===== config.mk =====
export PLATFORM = asap7
export DESIGN_NAME = ucode_sequencer_flat
export DESIGN_NICKNAME = d
export VERILOG_FILES = /design/src/rtl/ucode_sequencer_pkg.sv /design/src/rtl/ucode_sequencer_if.sv /design/src/rtl/ucode_sequencer_upc_ctr.sv /design/src/rtl/ucode_sequencer.sv /design/src/flat_wrapper.sv
export SDC_FILE = /design/constraint.sdc
export NUM_CORES = 1
export LEC_CHECK = 0
export BUFFER_PORTS_ARGS = -buffer_cell BUFx4_ASAP7_75t_R
export CORE_MARGIN = 1
export CORE_UTILIZATION = 55
export CORNER = TC
export DETAILED_ROUTE_END_ITERATION = 12
export PLACE_DENSITY_LB_ADDON = 0.05
export SLEW_MARGIN = 30
export SYNTH_ARGS = -nofsm -noshare
export SYNTH_HDL_FRONTEND = slang
export SYNTH_HIERARCHICAL = 1
export SYNTH_MINIMUM_KEEP_SIZE = 0
export SYNTH_SLANG_ARGS = --single-unit

===== constraint.sdc =====
# times in ps, capacitances in fF
create_clock -name clk -period 1010 [get_ports clk]
set_clock_uncertainty 15 [all_clocks]
set_input_delay 252.5 -clock clk [delete_from_list [all_inputs] [get_ports clk]]
set_output_delay 252.5 -clock clk [all_outputs]
set_load 5 [all_outputs]

===== src/rtl/ucode_sequencer_pkg.sv =====
// Shared microcode definitions: field positions, sequencer states, fixed table addresses.
// The microcode generator script mirrors these values.
package ucode_sequencer_pkg;

    localparam int unsigned UPC_W  = 7;
    localparam int unsigned CTRL_W = 60;
    localparam int unsigned OP_W   = 8;
    localparam int unsigned TBL_W  = 9;

    localparam int unsigned LAST_BIT  = 59;
    localparam int unsigned CBPFX_BIT = 58;
    localparam int unsigned HALT_BIT  = 57;

    localparam logic [UPC_W-1:0] IRQ_ENTRY = 7'h7E;
    localparam logic [OP_W-1:0]  CB_BASE   = 8'hDD;

    typedef enum logic [1:0] {
        ST_FETCH    = 2'd0,
        ST_EXEC     = 2'd1,
        ST_CB_FETCH = 2'd2,
        ST_HALTED   = 2'd3
    } seq_state_e;

    // One subop word: three sequencing flags on top of raw datapath controls.
    typedef struct packed {
        logic        last;
        logic        cbpfx;
        logic        halt;
        logic [56:0] dp;
    } subop_t;

    // Entry-table row for a CB-page opcode.
    function automatic logic [TBL_W-1:0] cb_index(input logic [OP_W-1:0] op);
        return TBL_W'(CB_BASE) + TBL_W'(op);
    endfunction

endpackage


===== src/rtl/ucode_sequencer_if.sv =====
// Fetch, microcode-store and datapath signals of the sequencer.
// master = the sequencer, slave = fetch/tables/datapath side.
interface ucode_sequencer_if;
    import ucode_sequencer_pkg::*;

    logic              op_valid;
    logic [OP_W-1:0]   op_byte;
    logic              op_ready;
    logic [TBL_W-1:0]  tbl_index;
    logic [UPC_W-1:0]  tbl_entry;
    logic [UPC_W-1:0]  upc;
    logic [CTRL_W-1:0] subop;
    logic [CTRL_W-1:0] ctrl;
    logic              mem_wait;
    logic              irq_pending;
    logic              ime;
    logic              irq_ack;
    logic              halted;

    modport master (
        input  op_valid, op_byte, tbl_entry, subop, mem_wait, irq_pending, ime,
        output op_ready, tbl_index, upc, ctrl, irq_ack, halted
    );

    modport slave (
        output op_valid, op_byte, tbl_entry, subop, mem_wait, irq_pending, ime,
        input  op_ready, tbl_index, upc, ctrl, irq_ack, halted
    );

endinterface


===== src/rtl/ucode_sequencer_upc_ctr.sv =====
// Micro-PC register: load has priority over increment, otherwise hold.
module ucode_sequencer_upc_ctr
    import ucode_sequencer_pkg::*;
(
    input  logic             clk,
    input  logic             rst,
    input  logic             load,
    input  logic [UPC_W-1:0] load_val,
    input  logic             inc,
    output logic [UPC_W-1:0] upc
);

    always_ff @(posedge clk or posedge rst) begin
        if (rst) begin
            upc <= '0;
        end else if (load) begin
            upc <= load_val;
        end else if (inc) begin
            upc <= upc + UPC_W'(1);
        end
    end

endmodule


===== src/rtl/ucode_sequencer.sv =====
// Microcode sequencer: opcode -> entry table -> subop words -> registered control word.
// Handles CB prefix, HALT, memory-wait stalls and interrupt entry at instruction boundaries.
module ucode_sequencer
    import ucode_sequencer_pkg::*;
(
    input  logic           clk,
    input  logic           rst,
    ucode_sequencer_if.master bus
);

    seq_state_e        state_q;
    seq_state_e        state_d;
    logic [CTRL_W-1:0] ctrl_q;
    logic [CTRL_W-1:0] ctrl_d;
    logic              halted_q;
    logic              upc_load;
    logic [UPC_W-1:0]  upc_load_val;
    logic              upc_inc;
    logic              take_irq;
    logic              fetch_open;
    subop_t            word;

    assign word = bus.subop;

    ucode_sequencer_upc_ctr u_upc_ctr (
        .clk      (clk),
        .rst      (rst),
        .load     (upc_load),
        .load_val (upc_load_val),
        .inc      (upc_inc),
        .upc      (bus.upc)
    );

    // State, control word and halt flag registers.
    always_ff @(posedge clk or posedge rst) begin
        if (rst) begin
            state_q  <= ST_FETCH;
            ctrl_q   <= '0;
            halted_q <= 1'b0;
        end else begin
            state_q  <= state_d;
            ctrl_q   <= ctrl_d;
            halted_q <= (state_d == ST_HALTED);
        end
    end

    // Next state, next control word and micro-PC commands.
    always_comb begin
        state_d      = state_q;
        ctrl_d       = '0;
        upc_load     = 1'b0;
        upc_load_val = bus.tbl_entry;
        upc_inc      = 1'b0;
        take_irq     = 1'b0;
        fetch_open   = 1'b0;

        case (state_q)
            ST_FETCH: begin
                if (bus.ime && bus.irq_pending) begin
                    take_irq     = 1'b1;
                    upc_load     = 1'b1;
                    upc_load_val = IRQ_ENTRY;
                    state_d      = ST_EXEC;
                end else begin
                    fetch_open = 1'b1;
                    if (bus.op_valid) begin
                        upc_load = 1'b1;
                        state_d  = ST_EXEC;
                    end
                end
            end
            ST_EXEC: begin
                // A waiting cycle freezes everything; flags are only honoured once it clears.
                if (bus.mem_wait) begin
                    ctrl_d = ctrl_q;
                end else begin
                    ctrl_d = word;
                    if (word.cbpfx) begin
                        state_d = ST_CB_FETCH;
                    end else if (word.halt) begin
                        state_d = ST_HALTED;
                    end else if (word.last) begin
                        state_d = ST_FETCH;
                    end else begin
                        upc_inc = 1'b1;
                    end
                end
            end
            ST_CB_FETCH: begin
                fetch_open = 1'b1;
                if (bus.op_valid) begin
                    upc_load = 1'b1;
                    state_d  = ST_EXEC;
                end
            end
            ST_HALTED: begin
                if (bus.irq_pending) begin
                    state_d = ST_FETCH;
                end
            end
            default: begin
                state_d = ST_FETCH;
            end
        endcase
    end

    assign bus.tbl_index = (state_q == ST_CB_FETCH) ? cb_index(bus.op_byte)
                                                    : TBL_W'(bus.op_byte);
    assign bus.op_ready  = fetch_open && !rst;
    assign bus.irq_ack   = take_irq && !rst;
    assign bus.ctrl      = ctrl_q;
    assign bus.halted    = halted_q;

endmodule


===== src/flat_wrapper.sv =====
// flat-port wrapper written by rule: the top's interface ports become plain ports
module ucode_sequencer_flat import ucode_sequencer_pkg::*;
  (clk, rst, bus_op_valid, bus_op_byte, bus_tbl_entry, bus_subop, bus_mem_wait, bus_irq_pending, bus_ime, bus_op_ready, bus_tbl_index, bus_upc, bus_ctrl, bus_irq_ack, bus_halted);
  ucode_sequencer_if bus_i ();
  input  logic clk;
  input  logic rst;
  input wire logic [$bits(bus_i.op_valid)-1:0] bus_op_valid;
  input wire logic [$bits(bus_i.op_byte)-1:0] bus_op_byte;
  input wire logic [$bits(bus_i.tbl_entry)-1:0] bus_tbl_entry;
  input wire logic [$bits(bus_i.subop)-1:0] bus_subop;
  input wire logic [$bits(bus_i.mem_wait)-1:0] bus_mem_wait;
  input wire logic [$bits(bus_i.irq_pending)-1:0] bus_irq_pending;
  input wire logic [$bits(bus_i.ime)-1:0] bus_ime;
  output wire logic [$bits(bus_i.op_ready)-1:0] bus_op_ready;
  output wire logic [$bits(bus_i.tbl_index)-1:0] bus_tbl_index;
  output wire logic [$bits(bus_i.upc)-1:0] bus_upc;
  output wire logic [$bits(bus_i.ctrl)-1:0] bus_ctrl;
  output wire logic [$bits(bus_i.irq_ack)-1:0] bus_irq_ack;
  output wire logic [$bits(bus_i.halted)-1:0] bus_halted;
  assign bus_i.op_valid = bus_op_valid;
  assign bus_i.op_byte = bus_op_byte;
  assign bus_i.tbl_entry = bus_tbl_entry;
  assign bus_i.subop = bus_subop;
  assign bus_i.mem_wait = bus_mem_wait;
  assign bus_i.irq_pending = bus_irq_pending;
  assign bus_i.ime = bus_ime;
  assign bus_op_ready = bus_i.op_ready;
  assign bus_tbl_index = bus_i.tbl_index;
  assign bus_upc = bus_i.upc;
  assign bus_ctrl = bus_i.ctrl;
  assign bus_irq_ack = bus_i.irq_ack;
  assign bus_halted = bus_i.halted;
  ucode_sequencer u_core (.clk(clk), .rst(rst), .bus(bus_i));
endmodule

# [After elaboration in Yosys (flattened, before gate mapping)]
# Cells that the tools add are included.
[totals] wordCells=44 output_inout_bits=79 ff_bits=70
[op_classes] n_reduce_logical=6 mux=27 n_eq_ne=5 addsub=2
[ops] cell="$mux W60" n=2
[ops] cell="$mux W7" n=4
[ops] cell="$mux W2" n=7
[ops] cell="$mux W1" n=10
[ops] cell="$add A8 B8 Y9 const A" n=1
[ops] cell="$mux W9" n=1
[ops] cell="$pmux W2 S4" n=1
[ops] cell="$add A7 B1 Y7 const B" n=1
[ops] cell="$eq A2 B2 Y1 const B" n=3
[ops] cell="$pmux W1 S2" n=2
[ops] cell="$logic_and A1 B1 Y1" n=3
[ops] cell="$eq A2 B1 Y1 const B" n=1
[ops] cell="$logic_not A2 Y1" n=1
[ops] cell="$ne A2 B2 Y1 const B" n=1
[ops] cell="$reduce_bool A2 Y1" n=1
[ops] cell="$logic_not A1 Y1" n=1

# [Depth between registers and ports, before layout]
# Gate-level depths: netlist (run 1).
[depth] word_depth=7 ltp_mapped=8 depth_no_buf=6

# [Hierarchy]
# Netlist (run 1), hierarchy kept.
[by_module_without_submodules] module="ucode_sequencer" n_inst=1 cells_each=379 seq_area_each_um2=23.882 area_each_um2=49.280
[by_module_without_submodules] module="ucode_sequencer_upc_ctr" n_inst=1 cells_each=52 seq_area_each_um2=2.654 area_each_um2=7.567

# [Least setup slack after synthesis (run 1)]
# Ideal clock, no wire load.
[synth_path] kind="input to output" startpoint="input port rst" endpoint="output port bus_irq_ack" t_arrival_ps=526.4 cell_stages=2 setup_slack_ps=216.1 path_buffers=0 cell_sequence="INVx1 AND3x1"
[synth_via] elab_chain_len=2
[synth_lines] item="start, declared" line="flat_wrapper.sv:6" rtl="input logic rst;"
[synth_lines] item="$logic_not A1 Y1 (no line)"
[synth_lines] item="$logic_and A1 B1 Y1" line="ucode_sequencer.sv:110" rtl="assign bus.irq_ack = take_irq && !rst;"
[synth_lines] item="end, declared" line="flat_wrapper.sv:18" rtl="output wire logic [$bits(bus_i.irq_ack)-1:0] bus_irq_ack;"
# Every way passes these cells.

# [Worst setup path in the final report (run 1)]
[layout_path] startpoint="input port bus_op_byte[0]" endpoint="output port bus_tbl_index[8]"
[layout_via] elab_chain_len=2
[layout_lines] item="start, declared" line="flat_wrapper.sv:8" rtl="input wire logic [$bits(bus_i.op_byte)-1:0] bus_op_byte;"
[layout_lines] item="$add A8 B8 Y9" line="ucode_sequencer_pkg.sv:34" rtl="return TBL_W'(CB_BASE) + TBL_W'(op);"
[layout_lines] item="$mux W9" line="ucode_sequencer.sv:107" rtl="assign bus.tbl_index = (state_q == ST_CB_FETCH) ? cb_index(bus.op_byte)"
[layout_lines] item="end, declared" line="flat_wrapper.sv:15" rtl="output wire logic [$bits(bus_i.tbl_index)-1:0] bus_tbl_index;"
# Every way passes these cells.

==> results of run 1 <==
==> power by group through the flow <==
stage	Combinational [mW]	Sequential [mW]	Clock, mW
after floorplan	0.148	0.108	0
after global placement	0.200	0.112	0
after detailed placement	0.202	0.113	0
after CTS	0.202	0.111	0.0534
after global routing	0.210	0.112	0.0567
final	0.201	0.110	0.0529
==> layout make-up <==
cell class	count	share of cell area, %
flip-flops and latches	70	33.8
multi-input cells	253	31.4
repair buffers	162	21.4
inverters	82	4.67
tie cells	70	3.90
well taps	74	2.75
clock buffers	13	1.67
clock inverters	3	0.372
==> flip-flops by register name, summed over array words and instances (netlist names) <==
name,flops
u_core/bus.halted,1
u_core/u_upc_ctr/upc,7
u_core/bus.ctrl,60
u_core/state_q,2
==> critical path, delay by kind of cell <==
kind	cells	cell delay, ps
AOI/OAI and AO/OA	2	56
buffers and inverters	2	57
and+or+nand+nor	2	69
==> logic make-up after synthesis <==
group,after synthesis
AO/OA/AOI/OAI,91
XOR/XNOR,8
buffers and inverters,106
flip-flops,70
other,2
AND/OR/NAND/NOR,154
==> stage by stage <==
stage | utilization [%] | power, mW | cell area, µm² | instances | setup WS (ps)
floorplan | - | 0.257 | 59.8 | 499 | 216
global placement | 75.7 | 0.313 | 76.4 | 709 | 310
detailed placement | 75.7 | 0.314 | 76.4 | 709 | 308
CTS | 77.3 | 0.366 | 78.0 | 725 | 308
global route | 77.7 | 0.378 | 78.4 | 727 | 301
finish | 77.7 | 0.364 | 78.4 | 727 | 307
==> synthesized netlist by cell type, drive strengths merged (2+ instances only) <==
library cell,n
AND2,128
INV,82
AO21,71
DFFASRHQN,70
BUF,24
AO31,6
OR3,6
AND3,5
NAND2,5
XNOR2,5
OA211,4
OR4,3
XOR2,3
AO221,2
AOI21,2
NOR2,2
NOR3,2
OA21,2
OR2,2
TIEHI,2
==> how the worst max path moves through the flow <==
stage	start	endpoint	slack (ps)	depth (start not counted)
final	bus_op_byte[0]	bus_tbl_index[8]	307	6
after global routing	bus_op_byte[0]	bus_tbl_index[6]	301	6
after CTS	bus_op_byte[0]	bus_tbl_index[8]	308	6
after detailed placement	bus_op_byte[0]	bus_tbl_index[8]	308	6
after global placement	bus_op_byte[0]	bus_tbl_index[8]	310	6
after floorplan	rst	bus_irq_ack	216	2
==> layer usage <==
layer / track usage (%) / vias to the layer above
M6: 0 / 0
M1: - / 1679
M7: 0 / -
M5: 6.59 / 0
M4: 3.55 / 108
M2: 21.3 / 2167
M3: 19.2 / 290
==> results.cfg, run 1 <==
[timing]
hold_violations = 0
finalCriticalPeriod_ps = 703
maxSlewViolCount = 0
worst_pin_slew_ps = 201
rsz0062_at_grt = false
slew_headroom_pct = 37.2
finalSetupViolations = 0
clock.fmax_mhz = 1420
setup_tns_ps = 0
fin_crit_sh_pct = 69.6
whs_ps = 64.5

[detailed_routing]
drtIter0Drc = 107
drt_first_pass_iters = 4
drt.antenna.violating_nets = 0
drc = 0
route.m3.wl_um = 552
m2_length_um = 417
routedWlPerCell_um = 1.65
vias = 4244
via_per_inst = 5.84
drt-total-wl_mm = 1.20
wl_m4_um = 116
top_layer = M5

[floorplanning]
die_area_um2 = 148
die_h_um = 12.2
start_util_pct = 56.4
rows = 37
ios = 160
die_w_um = 12.2
core_um2 = 101

[pwr]
p_switching_mw = 0.150
powerDensity_nw_per_um2 = 4650
power_frac_comb_pct = 55.2
ir_worst_vdd_mv = 2.16
internal_power_mw = 0.214
p_seq_share_pct = 30.3
power.leakage_nw = 65.3
switching_share_pct = 41.3
p_clk_share_pct = 14.5

[yosys]
synthFlopType = DFFASRHQNx1
synth.ff_latch_count = 70
synthSimpleGateAreaFrac_pct = 24.2
synth_area_per_cell_um2 = 0.132
netlist-cell-type-count = 32
async_flop_share_pct = 100
ys_warn_count = 34
synth_cells = 431
synth_top_area_share_pct = 46.7
synth_area_leader_cell = DFFASRHQNx1
synth_compound_area_share_pct = 16.8
synth_xor_area_share_pct = 2.33
synth_comb_area_leader = simple AND/OR/NAND/NOR gates
synth_fa_ha_area_share_pct = 0
ys_seq_area_share_pct = 46.7
synthTopCellsByArea = DFFASRHQNx1 (47%), AND2x2 (20%), AO21x1 (11%)
syn_area_um2 = 56.8

[cts]
numCtsBuffers = 9
cts_resized = 0
clock_latency_ps = 64
cts_setup_buffers = 0
cts_hold_buf = 0
cts-root-buf = BUFx2
clkSinkCount = 70
cts_tree = done
clkSlewWorstSetupHoldPaths_ps = 36
ctsLongestPathBuffers = 2
htreeDepth = 3

[worst_setup_path]
reg2reg_slack_ps = 666
slowest_stage = OR4x1
ff2ff_path_depth = 3
cp-start-kind = primary input
cp_common_cell = BUFx4
crit_chain = BUFx4 > AND2x4 > OR4x1 > AO21x1 > OA211x2 > BUFx4
reg2reg_to = u_core/bus.ctrl[18]$_DFFE_PP0P_
worstSetupEndpointType = output port
cp.arrival_ps = 435
cp.required_ps = 743
r2r_start = u_core/state_q[0]$_DFF_PP0_
critPathKind = in2out
max_stage_delay_ps = 49
cp_max_fo = 4

[place]
portBuffers = 159
dpl.hpwl_um = 914
gp_congestion = 0.532

[run_status]
status = finished, final reports clean

[finish]
final_common_cell = BUFx4
nets = 729
final_cell_mix = BUFx4 (159), AND2x2 (127), INVx1 (77)
drive_above_1_share_pct = 50.8
diodes = 0
fillers = 546
syn_to_final_growth_pct = 38.0
register_area_um2 = 26.5
multiInputGateArea_um2 = 24.6

[worst_hold_path]
hp-start = u_core/bus.ctrl[18]$_DFFE_PP0P_
hold_class = reg2reg
hold_depth = 2
worst_hold_path.endpoint = u_core/bus.ctrl[18]$_DFFE_PP0P_

[global_route]
grt_pass1_vias = 4353
track_usage_pct = 10.2
grt_pass1_wl_mm = 1.97
grt.overflow.total = 0
grt_start_max_net_pins = 64

[flow_run]
drv_cap = 0
(Power assumes the default switching activity.)
==> run 2, diff against run 1 <==
--- a/config.mk
+++ b/config.mk
@@ -5,9 +5,10 @@
 export SDC_FILE = /design/constraint.sdc
 export NUM_CORES = 1
 export LEC_CHECK = 0
+export ABC_AREA = 1
 export BUFFER_PORTS_ARGS = -buffer_cell BUFx4_ASAP7_75t_R
 export CORE_MARGIN = 1
-export CORE_UTILIZATION = 55
+export CORE_UTILIZATION = 46
 export CORNER = TC
 export DETAILED_ROUTE_END_ITERATION = 12
 export PLACE_DENSITY_LB_ADDON = 0.05
==> constraint.sdc (replaced) <==
# times in ps, capacitances in fF
create_clock -name clk -period 611 [get_ports clk]
set_clock_uncertainty 15 [all_clocks]
set_input_delay 152.75 -clock clk [delete_from_list [all_inputs] [get_ports clk]]
set_output_delay 152.75 -clock clk [all_outputs]
set_load 5 [all_outputs]
==> run 2 against run 1 <==
Against the previous run:
- final area is 4.8% lower
- power is 74% higher
- critical endpoint is now bus_tbl_index[7]
- synthesized area is 6.5% lower
- synthesized cell count is 13% lower
- die area is 9.8% higher
- sequential cell count stayed put
- combinational power is 79% higher
- sequential share of layout area is 1.7 points higher
- sequential power is 63% higher
- clock power is 77% higher
- critical path depth stayed put
- non-clock buffer count is 1 higher
==> results.cfg, run 2 <==
[pwr]
switching_share_pct = 43.4
p_seq_share_pct = 28.3
p_switching_mw = 0.275
power.leakage_nw = 60.2
p_clk_share_pct = 14.8
fin_total_pwr_mw = 0.633
powerDensity_nw_per_um2 = 8470
ir_worst_vdd_mv = 4.10
internal_power_mw = 0.358
power_frac_comb_pct = 56.8

[floorplanning]
die_h_um = 12.8
start_util_pct = 47.2
core_um2 = 113
ios = 160
rows = 39
die_w_um = 12.8
die_area_um2 = 163

[place]
place_area_um2 = 72.4
portBuffers = 159
gp_congestion = 0.536
place_inst = 664
dpl.hpwl_um = 872
dp_slack_ps = 143

[detailed_routing]
drtIter0Drc = 90
route.m3.wl_um = 545
drt.antenna.violating_nets = 0
drc = 0
drt-total-wl_mm = 1.18
vias = 4050
via_per_inst = 5.94
wl_m4_um = 126
routedWlPerCell_um = 1.73
m2_length_um = 443
drt_first_pass_iters = 4

[worst_setup_path]
cp-start-kind = flip-flop
slowest_stage = DFFASRHQNx1
crit_chain = INVx4 > NOR2x2 > INVx1 > NOR3x1 > XOR2x2 > BUFx4
worstSetupEndpointType = output port
cp_max_fo = 6
critPathKind = reg2out
cp.arrival_ps = 320
max_stage_delay_ps = 85
cp.required_ps = 443
cp.buffers_inverters = 3
cp_top_family = flip-flops
reg2reg_slack_ps = 268

[finish]
largest_reg_flops = 60
stdcell_area_um2 = 74.7
post-route-util_pct = 66.3
syn_to_final_growth_pct = 40.5
register_area_um2 = 26.5
final_common_cell = BUFx4
drive_above_1_share_pct = 44.2
nets = 680
fin_cells = 682
final_cell_mix = BUFx4 (168), INVx1 (81), DFFASRHQNx1 (70), TIEHIx1 (70), AND3x1 (60)
fillers = 634
multiInputGateArea_um2 = 20.2
diodes = 0

[yosys]
async_flop_share_pct = 100
ys_warn_count = 34
synth_area_leader_cell = DFFASRHQNx1
syn_area_um2 = 53.2
synthFlopType = DFFASRHQNx1
synthTopCellsByArea = DFFASRHQNx1 (50%), AND3x1 (9.9%), AO21x2 (9.6%)
netlist-cell-type-count = 33
synth_area_per_cell_um2 = 0.141
ys_seq_area_share_pct = 49.9
synth_top_area_share_pct = 49.9
synth.ff_latch_count = 70
synth_cells = 377
yosysMostFrequentCell = INVx1
synthTopCellsByCount = INVx1 (83), DFFASRHQNx1 (70), AND3x1 (60)

[global_route]
track_usage_pct = 9.05
grt_pass1_wl_mm = 1.90
grt_pass1_vias = 3919
grt.overflow.total = 0
grt_start_max_net_pins = 64

[cts]
htreeDepth = 3
clock_latency_ps = 62
clkSlewWorstSetupHoldPaths_ps = 23
numCtsBuffers = 9
ctsLongestPathBuffers = 2
cts_setup_buffers = 0
clkSinkCount = 70
cts_resized = 0
cts_hold_buf = 0
cts_tree = done
cts-root-buf = BUFx4

[timing]
clock.fmax_mhz = 2050
setup_ws_ps = 124
slew_headroom_pct = 38.9
whs_ps = 54.7
finalCriticalPeriod_ps = 487
maxSlewViolCount = 0
worst_pin_slew_ps = 196
setup_tns_ps = 0
finalSetupViolations = 0
rsz0062_at_grt = false
hold_violations = 0
fin_crit_sh_pct = 79.8

[run_status]
status = finished, final reports clean

[worst_hold_path]
hold_class = reg2reg

[flow_run]
drv_cap = 0
[run 2: cell count changes in the layout (fill, tap and decap cells not counted), sizes merged, moves of 7 or more]
cell  delta
AND2   -122
INV      +7
AND3    +55
NOR2     +8
[run 2: cell type report]
cell class,instances,area share [%]
clock buffer,12,1.83
clock inverter,4,0.468
inverter,88,5.37
multi-input combinational,197,27.0
sequential,70,35.5
tap,78,3.05
tie,70,4.10
timing repair buffer,163,22.7
[run 2: tightest hold or removal path, cell delays in order (launching register included)]
cell	delay (ps)
DFFASRHQNx1	55
INVx1	10
AO21x1	21
[run 2: logic make-up after synthesis]
family | Yosys count | synth area share (%)
buf+inv | 108 | 12.0
simple gates | 98 | 17.2
compound gates | 91 | 18.2
flops | 70 | 49.9
xor+xnor | 8 | 2.47
other cells | 2 | 0.165
[run 2: path summary, 6_finish.rpt]
path | start | endpoint | cells past startpoint
worst max-delay path | u_core/state_q[0]$_DFF_PP0_ | bus_tbl_index[7] | 6
worst min-delay path | u_core/bus.ctrl[38]$_DFFE_PP0P_ | u_core/bus.ctrl[38]$_DFFE_PP0P_ | 2
worst max register to register | u_core/state_q[1]$_DFF_PP0_ | u_core/u_upc_ctr/upc[4]$_DFFE_PP0P_ | 6
worst min register to register | u_core/bus.ctrl[38]$_DFFE_PP0P_ | u_core/bus.ctrl[38]$_DFFE_PP0P_ | 2
max in group asynchronous | rst | u_core/bus.ctrl[2]$_DFFE_PP0P_ | 3
min in group asynchronous | rst | u_core/u_upc_ctr/upc[5]$_DFFE_PP0P_ | 2
[run 2: power groups by stage]
stage	Combinational [mW]	Clock [mW]	Sequential, mW
2_1_floorplan	0.278	0	0.180
3_3_place_gp	0.352	0	0.182
3_5_place_dp	0.354	0	0.183
4_1_cts	0.355	0.0948	0.179
5_1_grt	0.376	0.0993	0.182
6_report	0.360	0.0938	0.179
[run 2: routing by layer]
metal | vias to the layer above | track usage, % | share of wire, %
M4 | 95 | 3.91 | 11
M2 | 2122 | 20.4 | 37
M3 | 271 | 16.7 | 46
M1 | 1562 | - | -
M6 | 0 | 0 | 0
M5 | 0 | 4.01 | 5.7
M7 | - | 0 | 0
==> run 3, diff against run 2 <==
--- a/config.mk
+++ b/config.mk
@@ -5,10 +5,10 @@
 export SDC_FILE = /design/constraint.sdc
 export NUM_CORES = 1
 export LEC_CHECK = 0
-export ABC_AREA = 1
+export ABC_AREA = 0
 export BUFFER_PORTS_ARGS = -buffer_cell BUFx4_ASAP7_75t_R
 export CORE_MARGIN = 1
-export CORE_UTILIZATION = 46
+export CORE_UTILIZATION = 51
 export CORNER = TC
 export DETAILED_ROUTE_END_ITERATION = 12
 export PLACE_DENSITY_LB_ADDON = 0.05
==> constraint.sdc (replaced) <==
# times in ps, capacitances in fF
create_clock -name clk -period 460 [get_ports clk]
set_clock_uncertainty 15 [all_clocks]
set_input_delay 115 -clock clk [delete_from_list [all_inputs] [get_ports clk]]
set_output_delay 115 -clock clk [all_outputs]
set_load 5 [all_outputs]
==> run 3 against run 2 <==
Against the previous run:
- clock power grew 27%
- sequential share of layout area shrank 1.7 points
- routed wire length grew 6.2%
- largest cell class unchanged
- largest power group unchanged
==> results.cfg, run 3 (same netlist as run 1, synthesis figures left out) <==
[run_status]
status = finished, final reports clean

[global_route]
grt.overflow.total = 0
use_m2_pct = 20.2
busiest_layer = M2
track_usage_pct = 9.82
m3_usage_pct = 18.8
m4_usage_pct = 3.67
grt_start_max_net_pins = 64
grt_pass1_vias = 4398
grt_pass1_wl_mm = 2.05

[place]
dp_slack_ps = 32.2
portBuffers = 159
place_inst = 715
dpl.hpwl_um = 968
gp_congestion = 0.545

[cts]
cts_setup_buffers = 0
cts_resized = 0
cts_tree = done
htreeDepth = 3
clkSinkCount = 70
clock_latency_ps = 64
ctsLongestPathBuffers = 2
numCtsBuffers = 9
cts-root-buf = BUFx2
cts_hold_buf = 0
clkSlewWorstSetupHoldPaths_ps = 37

[timing]
clock.fmax_mhz = 2270
setup_ws_ps = 18.6
hold_violations = 0
worst_pin_slew_ps = 205
finalSetupViolations = 0
setup_tns_ps = 0
slew_headroom_pct = 36.1
whs_ps = 49.2
rsz0062_at_grt = false
maxSlewViolCount = 0
fin_crit_sh_pct = 96.0
finalCriticalPeriod_ps = 441

[finish]
largest_reg_flops = 60
fin_cells = 733
diodes = 0
nets = 733
fillers = 586
final_cell_mix = BUFx4 (159), AND2x2 (127), INVx1 (77)
final_common_cell = BUFx4
drive_above_1_share_pct = 51.1
syn_to_final_growth_pct = 38.2

[pwr]
ir_worst_vdd_mv = 5.66
powerDensity_nw_per_um2 = 10300
power.leakage_nw = 65.3
fin_total_pwr_mw = 0.809

[detailed_routing]
routedWlPerCell_um = 1.71
via_per_inst = 5.92
drc = 0
m2_length_um = 422
drt_first_pass_iters = 4
wl_m4_um = 131
vias = 4336
drt-total-wl_mm = 1.26
route.m3.wl_um = 601
drt.antenna.violating_nets = 0
drtIter0Drc = 85

[worst_setup_path]
reg2reg_slack_ps = 117
cp.arrival_ps = 311
cp-start-kind = flip-flop
cp_max_fo = 7
max_stage_delay_ps = 77
critPathKind = reg2out
worstSetupEndpointType = output port
reg2reg_to = u_core/u_upc_ctr/upc[4]$_DFFE_PP0P_
ff2ff_path_depth = 6
r2r_start = u_core/state_q[0]$_DFF_PP0_
crit_chain = INVx1 > NAND2x1 > AOI211x1 > AO221x2 > BUFx4
cp.required_ps = 330
slowest_stage = DFFASRHQNx1

[floorplanning]
start_util_pct = 52.6
rows = 38
core_um2 = 108
die_h_um = 12.6
die_w_um = 12.6
ios = 160
die_area_um2 = 158

[worst_hold_path]
hold_class = in2async

[flow_run]
drv_cap = 0
run 3: cell type report:
class / count / area [µm²] / area share (%)
sequential: 70 / 26.5 / 33.8
tap: 76 / 2.22 / 2.82
inverter: 82 / 3.66 / 4.66
clock inverter: 3 / 0.277 / 0.353
multi-input combinational: 253 / 24.6 / 31.3
clock buffer: 13 / 1.34 / 1.71
timing repair buffer: 166 / 16.8 / 21.4
tie: 70 / 3.06 / 3.90
run 3: report_power, final:
group	internal [mW]	switching, mW
Sequential	0.209	0.0295
Clock	0.0523	0.0665
Combinational	0.213	0.239
run 3: worst max-delay path, delay by kind of cell (launching register included):
| family | cells | cell delay [ps] |
|---|---|---|
| DFF | 1 | 77 |
| AOI/OAI and AO/OA | 2 | 68 |
| buffers and inverters | 2 | 66 |
| and+or+nand+nor | 1 | 34 |
run 3: worst max-delay path by stage:
stage / from / endpoint / slack, ps / cells after the start
detailed placement: bus_op_byte[0] / bus_tbl_index[8] / 32 / 6
floorplan: rst / bus_irq_ack / 51 / 2
CTS: u_core/state_q[1]$_DFF_PP0_ / bus_tbl_index[6] / 9 / 5
finish: u_core/state_q[1]$_DFF_PP0_ / bus_tbl_index[6] / 19 / 5
global placement: bus_op_byte[0] / bus_tbl_index[8] / 36 / 6
global route: u_core/state_q[1]$_DFF_PP0_ / bus_tbl_index[6] / 4 / 5
run 3: metal layers:
layer / vias up / share of wire [%]
M1: 1686 / -
M6: 0 / 0
M4: 109 / 10
M2: 2231 / 34
M5: 0 / 7.9
M3: 310 / 48
M7: - / 0
run 3: per-stage QoR:
step / util, % / area [µm²]
floorplan: - / 59.8
global placement: 71.1 / 76.8
detailed placement: 71.1 / 76.8
CTS: 72.6 / 78.4
global route: 72.7 / 78.6
finish: 72.7 / 78.6
